[src/rtl/fft_frame_sequencer.sv]
// fft_frame_sequencer: front end for the radix-2 pipeline FFT.
// Pulls samples from a valid-qualified source and emits gap-free
// 2^N-sample frames on fft_en/fft_ad. Missing samples are zero-filled
// so a frame never tears. A post-reset holdoff keeps start blocked
// while the downstream FIFO leaves reset.
// Optional build macro SAMPLE_IDX_EN adds fft_idx/fft_sof outputs that
// carry the slot index alongside each emitted sample.
module fft_frame_sequencer #(
  parameter int WIDTH   = 16,
  parameter int N       = 9,
  parameter int HOLDOFF = 10,
  parameter int GAP     = 4,
  parameter int FCNT_W  = 8
) (
  input  logic              clk,
  input  logic              areset,
  input  logic              start,
  input  logic [FCNT_W-1:0] nframes,
  input  logic              abort,
  input  logic              s_valid,
  input  logic [WIDTH-1:0]  s_data,
  output logic              s_ready,
  output logic              fft_en,
  output logic [WIDTH-1:0]  fft_ad,
  output logic              busy,
  output logic              done,
  output logic              underrun
`ifdef SAMPLE_IDX_EN
  ,
  output logic [N-1:0]      fft_idx,
  output logic              fft_sof
`endif
);

  // Counter widths stay at least one bit so HOLDOFF=0 / GAP<=1 still elaborate.
  localparam int HW = (HOLDOFF > 0) ? $clog2(HOLDOFF + 1) : 1;
  localparam int GW = (GAP > 1) ? $clog2(GAP) : 1;
  localparam logic [HW-1:0] HOLD_LAST = HW'(HOLDOFF);
  localparam logic [GW-1:0] GAP_LAST  = (GAP > 0) ? GW'(GAP - 1) : '0;

  typedef enum logic [2:0] {
    S_HOLD,
    S_IDLE,
    S_RUN,
    S_GAP,
    S_DONE
  } state_t;

  state_t            state_reg;
  logic [HW-1:0]     hold_cnt_reg;
  logic [GW-1:0]     gap_cnt_reg;
  logic [N-1:0]      sample_cnt_reg;
  logic [FCNT_W-1:0] frame_cnt_reg;
  logic [FCNT_W-1:0] nframes_reg;
  logic [FCNT_W-1:0] frame_inc;

  // Frame count after the current frame completes; compared against the request.
  assign frame_inc = frame_cnt_reg + 1'b1;

  // The source may only hand over a sample while a frame slot is open.
  assign s_ready = (state_reg == S_RUN);

  // Sequencer FSM with all outputs registered; abort outranks every RUN/GAP transition.
  always_ff @(posedge clk or negedge areset) begin
    if (!areset) begin
      state_reg      <= S_HOLD;
      hold_cnt_reg   <= '0;
      gap_cnt_reg    <= '0;
      sample_cnt_reg <= '0;
      frame_cnt_reg  <= '0;
      nframes_reg    <= '0;
      fft_en         <= 1'b0;
      fft_ad         <= '0;
      busy           <= 1'b0;
      done           <= 1'b0;
      underrun       <= 1'b0;
`ifdef SAMPLE_IDX_EN
      fft_idx        <= '0;
      fft_sof        <= 1'b0;
`endif
    end else begin
      // Outside an open slot the FFT input is quiet and done is a single pulse.
      fft_en <= 1'b0;
      fft_ad <= '0;
      done   <= 1'b0;
`ifdef SAMPLE_IDX_EN
      fft_idx <= '0;
      fft_sof <= 1'b0;
`endif
      case (state_reg)
        S_HOLD: begin
          if (hold_cnt_reg == HOLD_LAST) begin
            state_reg <= S_IDLE;
          end else begin
            hold_cnt_reg <= hold_cnt_reg + 1'b1;
          end
        end

        S_IDLE: begin
          if (start) begin
            nframes_reg    <= nframes;
            underrun       <= 1'b0;
            sample_cnt_reg <= '0;
            frame_cnt_reg  <= '0;
            gap_cnt_reg    <= '0;
            busy           <= 1'b1;
            state_reg      <= S_RUN;
          end
        end

        S_RUN: begin
          if (abort) begin
            sample_cnt_reg <= '0;
            frame_cnt_reg  <= '0;
            gap_cnt_reg    <= '0;
            busy           <= 1'b0;
            state_reg      <= S_IDLE;
          end else begin
            // Every slot is emitted; a missing sample becomes zero and is flagged.
            fft_en         <= 1'b1;
            fft_ad         <= s_valid ? s_data : '0;
            underrun       <= underrun | ~s_valid;
            sample_cnt_reg <= sample_cnt_reg + 1'b1;
`ifdef SAMPLE_IDX_EN
            fft_idx <= sample_cnt_reg;
            fft_sof <= (sample_cnt_reg == '0);
`endif
            if (sample_cnt_reg == '1) begin
              frame_cnt_reg <= frame_inc;
              if ((nframes_reg != '0) && (frame_inc == nframes_reg)) begin
                busy      <= 1'b0;
                state_reg <= S_DONE;
              end else if (GAP != 0) begin
                state_reg <= S_GAP;
              end
            end
          end
        end

        S_GAP: begin
          if (abort) begin
            sample_cnt_reg <= '0;
            frame_cnt_reg  <= '0;
            gap_cnt_reg    <= '0;
            busy           <= 1'b0;
            state_reg      <= S_IDLE;
          end else if (gap_cnt_reg == GAP_LAST) begin
            gap_cnt_reg <= '0;
            state_reg   <= S_RUN;
          end else begin
            gap_cnt_reg <= gap_cnt_reg + 1'b1;
          end
        end

        S_DONE: begin
          done      <= 1'b1;
          state_reg <= S_IDLE;
        end

        default: begin
          state_reg <= S_HOLD;
        end
      endcase
    end
  end

endmodule

[config.mk]
export PLATFORM = ihp-sg13g2
export DESIGN_NAME = fft_frame_sequencer
export DESIGN_NICKNAME = d
export VERILOG_FILES = /design/src/rtl/fft_frame_sequencer.sv
export SDC_FILE = /design/constraint.sdc
export NUM_CORES = 1
export LEC_CHECK = 0
export ABC_AREA = 1
export BUFFER_PORTS_ARGS = -buffer_cell sg13g2_buf_2
export CORE_MARGIN = 22
export CORE_UTILIZATION = 55
export DETAILED_ROUTE_END_ITERATION = 8
export PLACE_DENSITY = 0.81
export SKIP_LAST_GASP = 1
export SYNTH_ARGS = -nofsm -noshare
export SYNTH_HDL_FRONTEND = slang
export SYNTH_SLANG_ARGS = --single-unit
[constraint.sdc]
create_clock -name clk -period 1.48 [get_ports clk]
set_input_delay 0.296 -clock clk [delete_from_list [all_inputs] [get_ports clk]]
set_output_delay 0.296 -clock clk [all_outputs]
set_load 0.005 [all_outputs]
==> out/results.tsv, run 1 <==
metric	value	unit
drc	0	
net-switching-power	0.925	mW
overflow	0	
yosysMostFrequentCell	dfrbpq_1	
worstMarginPinSlew	0.221	ns
die_h	136	µm
fin_nets	402	
vias	2049	
synth_area	4690	µm²
seq_area	2650	µm²
dp.cells	354	
clock_power_share	0.136	
ys_ff_latch	54	
synth_ff_type	dfrbpq_1	
synthesis.nets	317	
fanout_violations	0	
routabilityCongestion	0.552	
yosysUniqueCellTypes	24	
fp.coreArea	8360	µm²
status	complete, no violations	
synthXorXnorAreaFrac	0.0371	
synth-warning-count	1	
start_kind	flip-flop	
synth_top_area_share	0.564	
ys_seq_area_frac	0.564	
first_iter_violations	82	
crit_path_max_fanout	6	
skew	0.00728	ns
largest_reg_flops	16	
well_tap_count	0	
cts_root_buf	buf_4	
cts_buffers	9	
power	3.89	mW
clock_latency	0.23	ns
clkSinkCount	54	
cts_tree	done	
antenna_found_initial	0	
finalSetupViolations	0	
leakage	211	nW
ir_worst_vdd	5.84	mV
fill_cells	407	
hold_viol	0	
path_clk_slew	0.05	ns
yosys-top-cells-area	dfrbpq_1 (56%), nand2_1 (6.0%), nor2_1 (5.1%), a21oi_1 (4.4%), nor2b_1 (4.3%)	
grt_pass1_vias	2180	
max_cap_viol_count	0	
ant_nets	0	
p_seq_frac	0.643	
row_count	24	
post_drt_wl_per_cell	21.2	µm
endpoint_kind	flip-flop	
slew_viol_final	0	
synth_commonest_cells	dfrbpq_1 (54), nand2_1 (39), nor2_1 (33)	
ctsHoldBuffers	0	
p_sw_frac	0.238	
min_period_over_period	0.929	
synth_comb_area_leader	simple AND/OR/NAND/NOR gates	
synthCells	288	
cp.required	1.60	ns
critPathKind	reg2reg	
max_slew_margin	0.912	
multi_input_area	1820	µm²
synthToLayoutAreaGrowth	16.4	%
start_util	0.561	
routed_wl	7930	µm
grt_max_degree	9	
synthMuxAreaShare	0.0116	
p_int	2.96	mW
die_w	136	µm
dp_hpwl	6500	µm
post-place-ws	0.0524	ns
cts_buffer_depth	2	
worstPathArrival	1.49	ns
r2r_setup_slack	0.11	ns
avgSynthCellArea	16.3	µm²
yosysTopAreaCell	dfrbpq_1	
synthSimpleGateAreaFrac	0.266	
fmax	728	MHz
boundaryPins	50	
fin_crit	1.37	ns
drive_above_1_share	0.228	
hp-class	in2reg	
grt_usage	0.0633	
routed_via_density	5.49	
dieArea	18600	µm²
h-tree-depth	3	
antenna_cells	0	
firstDrtPassIters	4	
setup_slack	0.106	ns
port_buffers	49	
fin_cells	373	
grt_pass1_wl	12900	µm
power_density	711	nW/µm²
synth_compound_area_frac	0.0723	
pwr-share-comb	0.222	
path summary, 6_finish.rpt:
| kind | from | endpoint | cells past startpoint |
|---|---|---|---|
| worst max-delay path | sample_cnt_reg[1]$_DFFE_PN0P_ | frame_cnt_reg[4]$_DFFE_PN0P_ | 14 |
| worst min-delay path | s_data[1] | fft_ad[1]$_DFF_PN0_ | 2 |
| worst max register to register | sample_cnt_reg[1]$_DFFE_PN0P_ | frame_cnt_reg[4]$_DFFE_PN0P_ | 14 |
| worst min register to register | busy$_DFFE_PN0P_ | busy$_DFFE_PN0P_ | 2 |
| max in group asynchronous | areset | fft_ad[3]$_DFF_PN0_ | 3 |
| min in group asynchronous | areset | nframes_reg[4]$_DFFE_PN0P_ | 1 |
repair_timing:
action,CTS,global route
gates resized for setup,0,1
setup buffers,0,8
endpoints found under the setup margin,0,9
worst max-delay path, stage by stage, from the launching register on:
cell	delay (ns)
dfrbpq_1	0.20
nand2_2	0.07
inv_2	0.04
nand2_2	0.05
inv_2	0.04
nand3_1	0.13
nor2_2	0.10
nand2_2	0.07
nor2_2	0.10
nand2_2	0.06
nand2_2	0.04
inv_1	0.05
nor2_2	0.15
buf_1	0.11
o21ai_1	0.05
final cells by class:
class,count,area share
clock buffer,9,0.0239
clock inverter,2,0.00199
multi-input combinational,198,0.333
inverter,32,0.0336
sequential,54,0.484
timing repair buffer,78,0.124
stage by stage:
step	util	cell area [µm²]	hold WS [ns]	setup TNS [ns]
after floorplan	-	4690	0.260	0
after global placement	0.628	5250	0.273	0
after detailed placement	0.628	5250	0.284	0
after CTS	0.645	5390	0.199	0
after global routing	0.653	5460	0.178	-0.0159
final	0.653	5460	0.210	0
metal layers:
layer | routed length (µm) | part of all wire | vias up | GRT usage
Metal1 | - | - | 1136 | -
Metal4 | 86 | 0.011 | 2 | 0
Metal3 | 3620 | 0.46 | 23 | 0.103
Metal2 | 4220 | 0.53 | 888 | 0.157
Metal5 | 3 | 0.00038 | - | 0
kinds of logic (layout without fill, tap and decap cells):
logic type / count (synthesis) / after routing
multiplexers: 3 / 3
flip-flops: 54 / 54
AO/OA/AOI/OAI: 37 / 37
AND/OR/NAND/NOR: 146 / 146
buffers and inverters: 36 / 121
XOR/XNOR: 12 / 12
power groups by stage:
stage                     logic, mW  registers [mW]  clock network (mW)
after floorplan               0.601            2.50                   0
after global placement        0.825            2.52                   0
after detailed placement      0.858            2.53                   0
after CTS                     0.864            2.50               0.541
after global routing          0.986            2.52               0.592
final                         0.861            2.50               0.527
placed cells by master, fill, tap and decap left out, types with 2 or more instances in the layout:
cell       n
dfrbpq_1  54
buf_2     52
nand2_1   39
nor2_1    33
inv_1     31
buf_1     24
a21oi_1   23
nor2b_1   22
nand3_1   15
nand2_2   14
o21ai_1   12
xnor2_1   11
buf_4     11
nand2b_1   7
nor3_1     5
nand4_1    5
mux2_1     3
nor2_2     3
inv_2      2
a22oi_1    2
nor3_2     2
No activity file was read; power rests on OpenSTA's default activity.
==> run 2, diff against run 1 <==
- CORE_ASPECT_RATIO: default -> 0.6
- GPL_ROUTABILITY_DRIVEN: default -> 0
- SLEW_MARGIN: default -> 20
==> run 2 against run 1 <==
Clock power decreased by 2%. Wire length up 8.9%. Sequential share of layout area is 0.33 points lower. Setup slack got worse by 0.048 ns. Largest cell class unchanged. Cell area increased by 0.83%. Largest power group unchanged. Critical endpoint is now busy$_DFFE_PN0P_. Die area increased by 1.4%. Utilization grew 2.7 points. Clock-buffer cell count unchanged. Sequential cell count is the same.
==> out/results.tsv, run 2 (synthesis results as in run 1) <==
metric	value	unit	change
status	complete, no violations		
start_util	0.579		+0.0181
largest_reg_flops	16		unchanged
hold_viol	0		unchanged
finalInstanceArea	5510	µm²	+0.83%
drt-metal2-wl	4790	µm	+14%
ant_nets	0		unchanged
path_cells	nand3_1 -> nor3_2 -> nand4_1 -> nand2_2 -> nand2_2 -> nand2_2 -> nand3_1 -> nand2_2 -> nand2_2 -> nand2_2 -> nand2_2		
ir_worst_vdd	10.5	mV	+80%
crit_path_max_fanout	5		-1
max_slew_margin	0.887		-0.0248
grt_pass1_wl	13400	µm	+3.2%
fin_crit	1.42	ns	+0.0481 ns
min_period_over_period	0.961		+0.0325
post_dp_cell_area	5240	µm²	-0.28%
endpoint_kind	flip-flop		
well_tap_count	0		unchanged
row_count	18		-25%
die_w	163	µm	+20%
leakage	193	nW	-8.6%
dieArea	18900	µm²	+1.4%
cts_buffer_depth	2		unchanged
max_cap_viol_count	0		unchanged
worstMarginPinSlew	0.284	ns	+0.0622 ns
antenna_found_initial	0		unchanged
rsz0062_at_grt	true		
vias	2093		+2.1%
r2r_cells	11		-3
clock_latency	0.23	ns	about the same
skew	0.00683	ns	-0.000458 ns
hold_path_depth	2		unchanged
fanout_violations	0		unchanged
routed_via_density	5.52		+0.53%
synthToLayoutAreaGrowth	17.4	%	
overflow	0		unchanged
power_density	714	nW/µm²	+0.37%
fmax	703	MHz	-3.4%
firstDrtPassIters	4		unchanged
antenna_cells	0		unchanged
cp.required	1.61	ns	about the same
hold_slack	0.207	ns	-0.00306 ns
clkSinkCount	54		unchanged
routed_wl	8630	µm	+8.9%
h-tree-depth	3		unchanged
drive_above_1_share	0.232		+0.00431
cts_buffers	9		unchanged
critPathKind	reg2reg		
post_drt_wl_per_cell	22.8	µm	+7.2%
drc	0		unchanged
port_buffers	49		unchanged
cts_tree	done		
hp-class	in2reg		
fill_cells	388		-4.7%
crit_slowest_cell	dfrbpq_1		
dp_hpwl	6810	µm	+4.6%
die_h	116	µm	-15%
fp.coreArea	8100	µm²	-3.1%
slew_viol_final	0		unchanged
power	3.93	mW	+1.2%
final_cell_mix	dfrbpq_1 (52), buf_2 (52), nand2_1 (38)		
start_kind	flip-flop		
fin_nets	408		+1.5%
wl_metal4	212	µm	+150%
finalSetupViolations	0		unchanged
worstPathArrival	1.55	ns	+0.06 ns
ctsHoldBuffers	0		unchanged
cpPeakStageDelay	0.23	ns	+0.03 ns
first_iter_violations	87		+6.1%
grt_usage	0.0626		-0.000731
path_clk_slew	0.05	ns	about the same
grt_pass1_vias	2193		+0.60%
routed-wl-metal3	3630	µm	+0.39%
grt_max_degree	9		unchanged
boundaryPins	50		unchanged
setup_tns	0	ns	unchanged
cts_root_buf	buf_4		
crit_top_cell	nand2_2		
-- run 2: cell type report --
cell class	count	area, µm²	share of cell area
repair buffers	84	711	0.129
inverters	32	185	0.0336
multi-input cells	198	1820	0.330
clock inverters	2	10.9	0.00198
flip-flops and latches	54	2650	0.481
clock buffers	9	131	0.0237
-- run 2: stage by stage --
step            util  instances  setup slack (ns)
5_1_grt        0.680        379           -0.0553
2_1_floorplan      -        288             0.200
6_report       0.680        379            0.0575
4_1_cts        0.665        364            0.0494
3_5_place_dp   0.647        352           -0.0559
3_3_place_gp   0.647        352            0.0490
-- run 2: repair_timing --
action / in CTS / in global routing
gates cloned: 0 / 0
setup buffers: 1 / 15
pin swaps: 2 / 10
resized for setup: 0 / 4
setup endpoints to repair: 1 / 22
-- run 2: critical path: cells and delay by family (launching register included) --
kind             cells  cell delay, ns
AND/OR/NAND/NOR     11            1.07
flip-flops           1            0.23
-- run 2: report_power, final --
part / internal, mW / total, mW / switching [mW]
logic: 0.369 / 0.903 / 0.534
clock network: 0.228 / 0.519 / 0.291
registers: 2.37 / 2.51 / 0.138
-- run 2: layer usage --
metal   vias up  track usage  part of all wire
Metal1     1144            -                 -
Metal2      917        0.152              0.55
Metal3       32        0.101              0.42
Metal4        0      0.00213             0.025
Metal5        -            0                 0
-- run 2: path summary, 6_finish.rpt --
check	startpoint	end	slack, ns
setup / recovery	frame_cnt_reg[1]$_DFFE_PN0P_	busy$_DFFE_PN0P_	0.06
hold / removal	s_data[13]	fft_ad[13]$_DFF_PN0_	0.21
setup reg to reg	frame_cnt_reg[1]$_DFFE_PN0P_	busy$_DFFE_PN0P_	0.06
hold reg to reg	hold_cnt_reg[3]$_DFFE_PN0P_	hold_cnt_reg[3]$_DFFE_PN0P_	0.28
max in group asynchronous	areset	hold_cnt_reg[3]$_DFFE_PN0P_	0.77
min in group asynchronous	areset	frame_cnt_reg[0]$_DFFE_PN0P_	0.30
==> run 3, diff against run 2 <==
- BUFFER_PORTS_ARGS: -buffer_cell sg13g2_buf_2 -> default
- CORE_UTILIZATION: 55 -> 60
- DONT_BUFFER_PORTS: default -> 1
- PLACE_DENSITY: 0.81 -> 0.8
==> run 3 against run 2 <==
Clock-buffer cell count is the same. Largest power group unchanged. Wire length shrank 3.7%. Utilization grew 1.1 points. Sequential share of layout area grew 4.4 points. Critical endpoint unchanged. Highest routed layer unchanged.
==> out/results.tsv, run 3 (synthesis results as in run 1) <==
metric	value	unit	change
fanout_violations	0		unchanged
cts_buffer_depth	2		unchanged
hold_viol	0		unchanged
critPathKind	reg2reg		
grt_max_degree	55		+46
final_util	0.691		+0.0111
post_drt_wl_per_cell	25.6	µm	+12%
antenna_cells	0		unchanged
worstMarginPinSlew	0.289	ns	+0.00493 ns
routed_via_density	6.10		+10%
fin_nets	354		-13%
endpoint_kind	flip-flop		
dieArea	17800	µm²	-5.7%
cts_root_buf	buf_4		
hp-class	in2reg		
max_cap_viol_count	0		unchanged
row_count	17		-1
r2r_setup_slack	0.02	ns	-0.04 ns
min_period_over_period	0.987		+0.0257
overflow	0		unchanged
first_iter_violations	100		+15%
cts_buffers	9		unchanged
fmax	685	MHz	-2.6%
grt_usage	0.0635		+0.000950
worstHoldStart	start		
finalSetupViolations	0		unchanged
leakage	168	nW	-13%
vias	1981		-5.4%
hold_path_depth	1		-1
power	3.87	mW	-1.5%
cp.required	1.60	ns	about the same
die_h	112	µm	-2.6%
worstPathArrival	1.58	ns	+0.03 ns
crit_path_max_fanout	4		-1
cp-startpoint	frame_cnt_reg[1]$_DFFE_PN0P_		
rsz0062_at_grt	true		
final_cell_mix	dfrbpq_1 (49), nand2_1 (37), nor2_1 (32)		
drc	0		unchanged
slew_viol_final	0		unchanged
routed_wl	8310	µm	-3.7%
fin_crit	1.46	ns	+0.0380 ns
hold_end	underrun$_DFFE_PN0P_		
worst_r2r_endpoint	busy$_DFFE_PN0P_		
fin_cells	325		-14%
grt_pass1_wl	12200	µm	-8.5%
ant_nets	0		unchanged
cts_tree	done		
max_slew_margin	0.885		-0.00196
ir_worst_vdd	10.6	mV	+0.30%
path_clk_slew	0.05	ns	about the same
start_kind	flip-flop		
synthToLayoutAreaGrowth	7.70	%	
layout_commonest_cell	dfrbpq_1		
firstDrtPassIters	4		unchanged
dp_hpwl	6150	µm	-9.6%
clkSinkCount	54		unchanged
r2r_cells	13		+2
r2r_start	frame_cnt_reg[1]$_DFFE_PN0P_		
fp.coreArea	7310	µm²	-9.7%
largest_reg_flops	16		unchanged
drive_above_1_share	0.151		-0.0814
dp.cells	295		-16%
well_tap_count	0		unchanged
antenna_found_initial	0		unchanged
port_buffers	0		-100%
skew	0.00613	ns	-0.000698 ns
clock_latency	0.23	ns	about the same
die_w	158	µm	-3.1%
start_util	0.642		+0.0625
boundaryPins	50		unchanged
fill_cells	334		-14%
status	complete, no violations		
grt_pass1_vias	1961		-11%
h-tree-depth	3		unchanged
power_density	767	nW/µm²	+7.4%
==> run 3: how the worst max path moves through the flow <==
stage	to	depth (start not counted)
3_3_place_gp	busy$_DFFE_PN0P_	10
2_1_floorplan	busy$_DFFE_PN0P_	11
3_5_place_dp	busy$_DFFE_PN0P_	10
4_1_cts	busy$_DFFE_PN0P_	11
5_1_grt	busy$_DFFE_PN0P_	13
6_report	busy$_DFFE_PN0P_	13
==> run 3: metrics by stage <==
| step | setup TNS, ns | hold slack [ns] | worst slack (ns) | cell area [µm²] |
|---|---|---|---|---|
| 2_1_floorplan | 0 | 0.260 | 0.200 | 4690 |
| 3_3_place_gp | 0 | 0.274 | 0.00708 | 4720 |
| 3_5_place_dp | -0.0387 | 0.276 | -0.0369 | 4720 |
| 4_1_cts | 0 | 0.131 | 0.0491 | 4900 |
| 5_1_grt | -0.166 | 0.120 | -0.0780 | 5050 |
| 6_report | 0 | 0.142 | 0.0195 | 5050 |
==> run 3: area by class of cell <==
type / instances / area [µm²] / share of cell area
clock buffer: 9 / 131 / 0.0259
sequential: 54 / 2650 / 0.526
clock inverter: 2 / 10.9 / 0.00216
timing repair buffer: 30 / 229 / 0.0453
inverter: 32 / 187 / 0.0370
multi-input combinational: 198 / 1840 / 0.364
==> run 3: power breakdown <==
part	switching, mW	internal (mW)
Sequential	0.149	2.37
Combinational	0.495	0.339
Clock	0.288	0.228
==> run 3: worst max-delay path, stage by stage (launching register included) <==
cell      delay (ns)
dfrbpq_2        0.21
nand3_1         0.10
buf_1           0.10
nor3_2          0.13
buf_2           0.13
nand4_1         0.16
nand2_2         0.10
nand2_2         0.06
nand2_2         0.03
nand3_1         0.14
nand2_2         0.07
nand2_2         0.05
nand2_2         0.04
nand2_2         0.04
==> run 3: what timing repair did <==
action	in CTS	in global routing
pin swaps	3	13
cloned	0	0
hold buffers	0	0
setup buffers	4	15
resized for setup	0	13
endpoints found under the setup margin	3	10
==> run 3: metal layers <==
layer	wire [µm]	GRT usage	vias up	share of wire
Metal1	-	-	1035	-
Metal2	4320	0.152	906	0.52
Metal3	3770	0.108	40	0.45
Metal4	222	0	0	0.027
Metal5	0	0	-	0
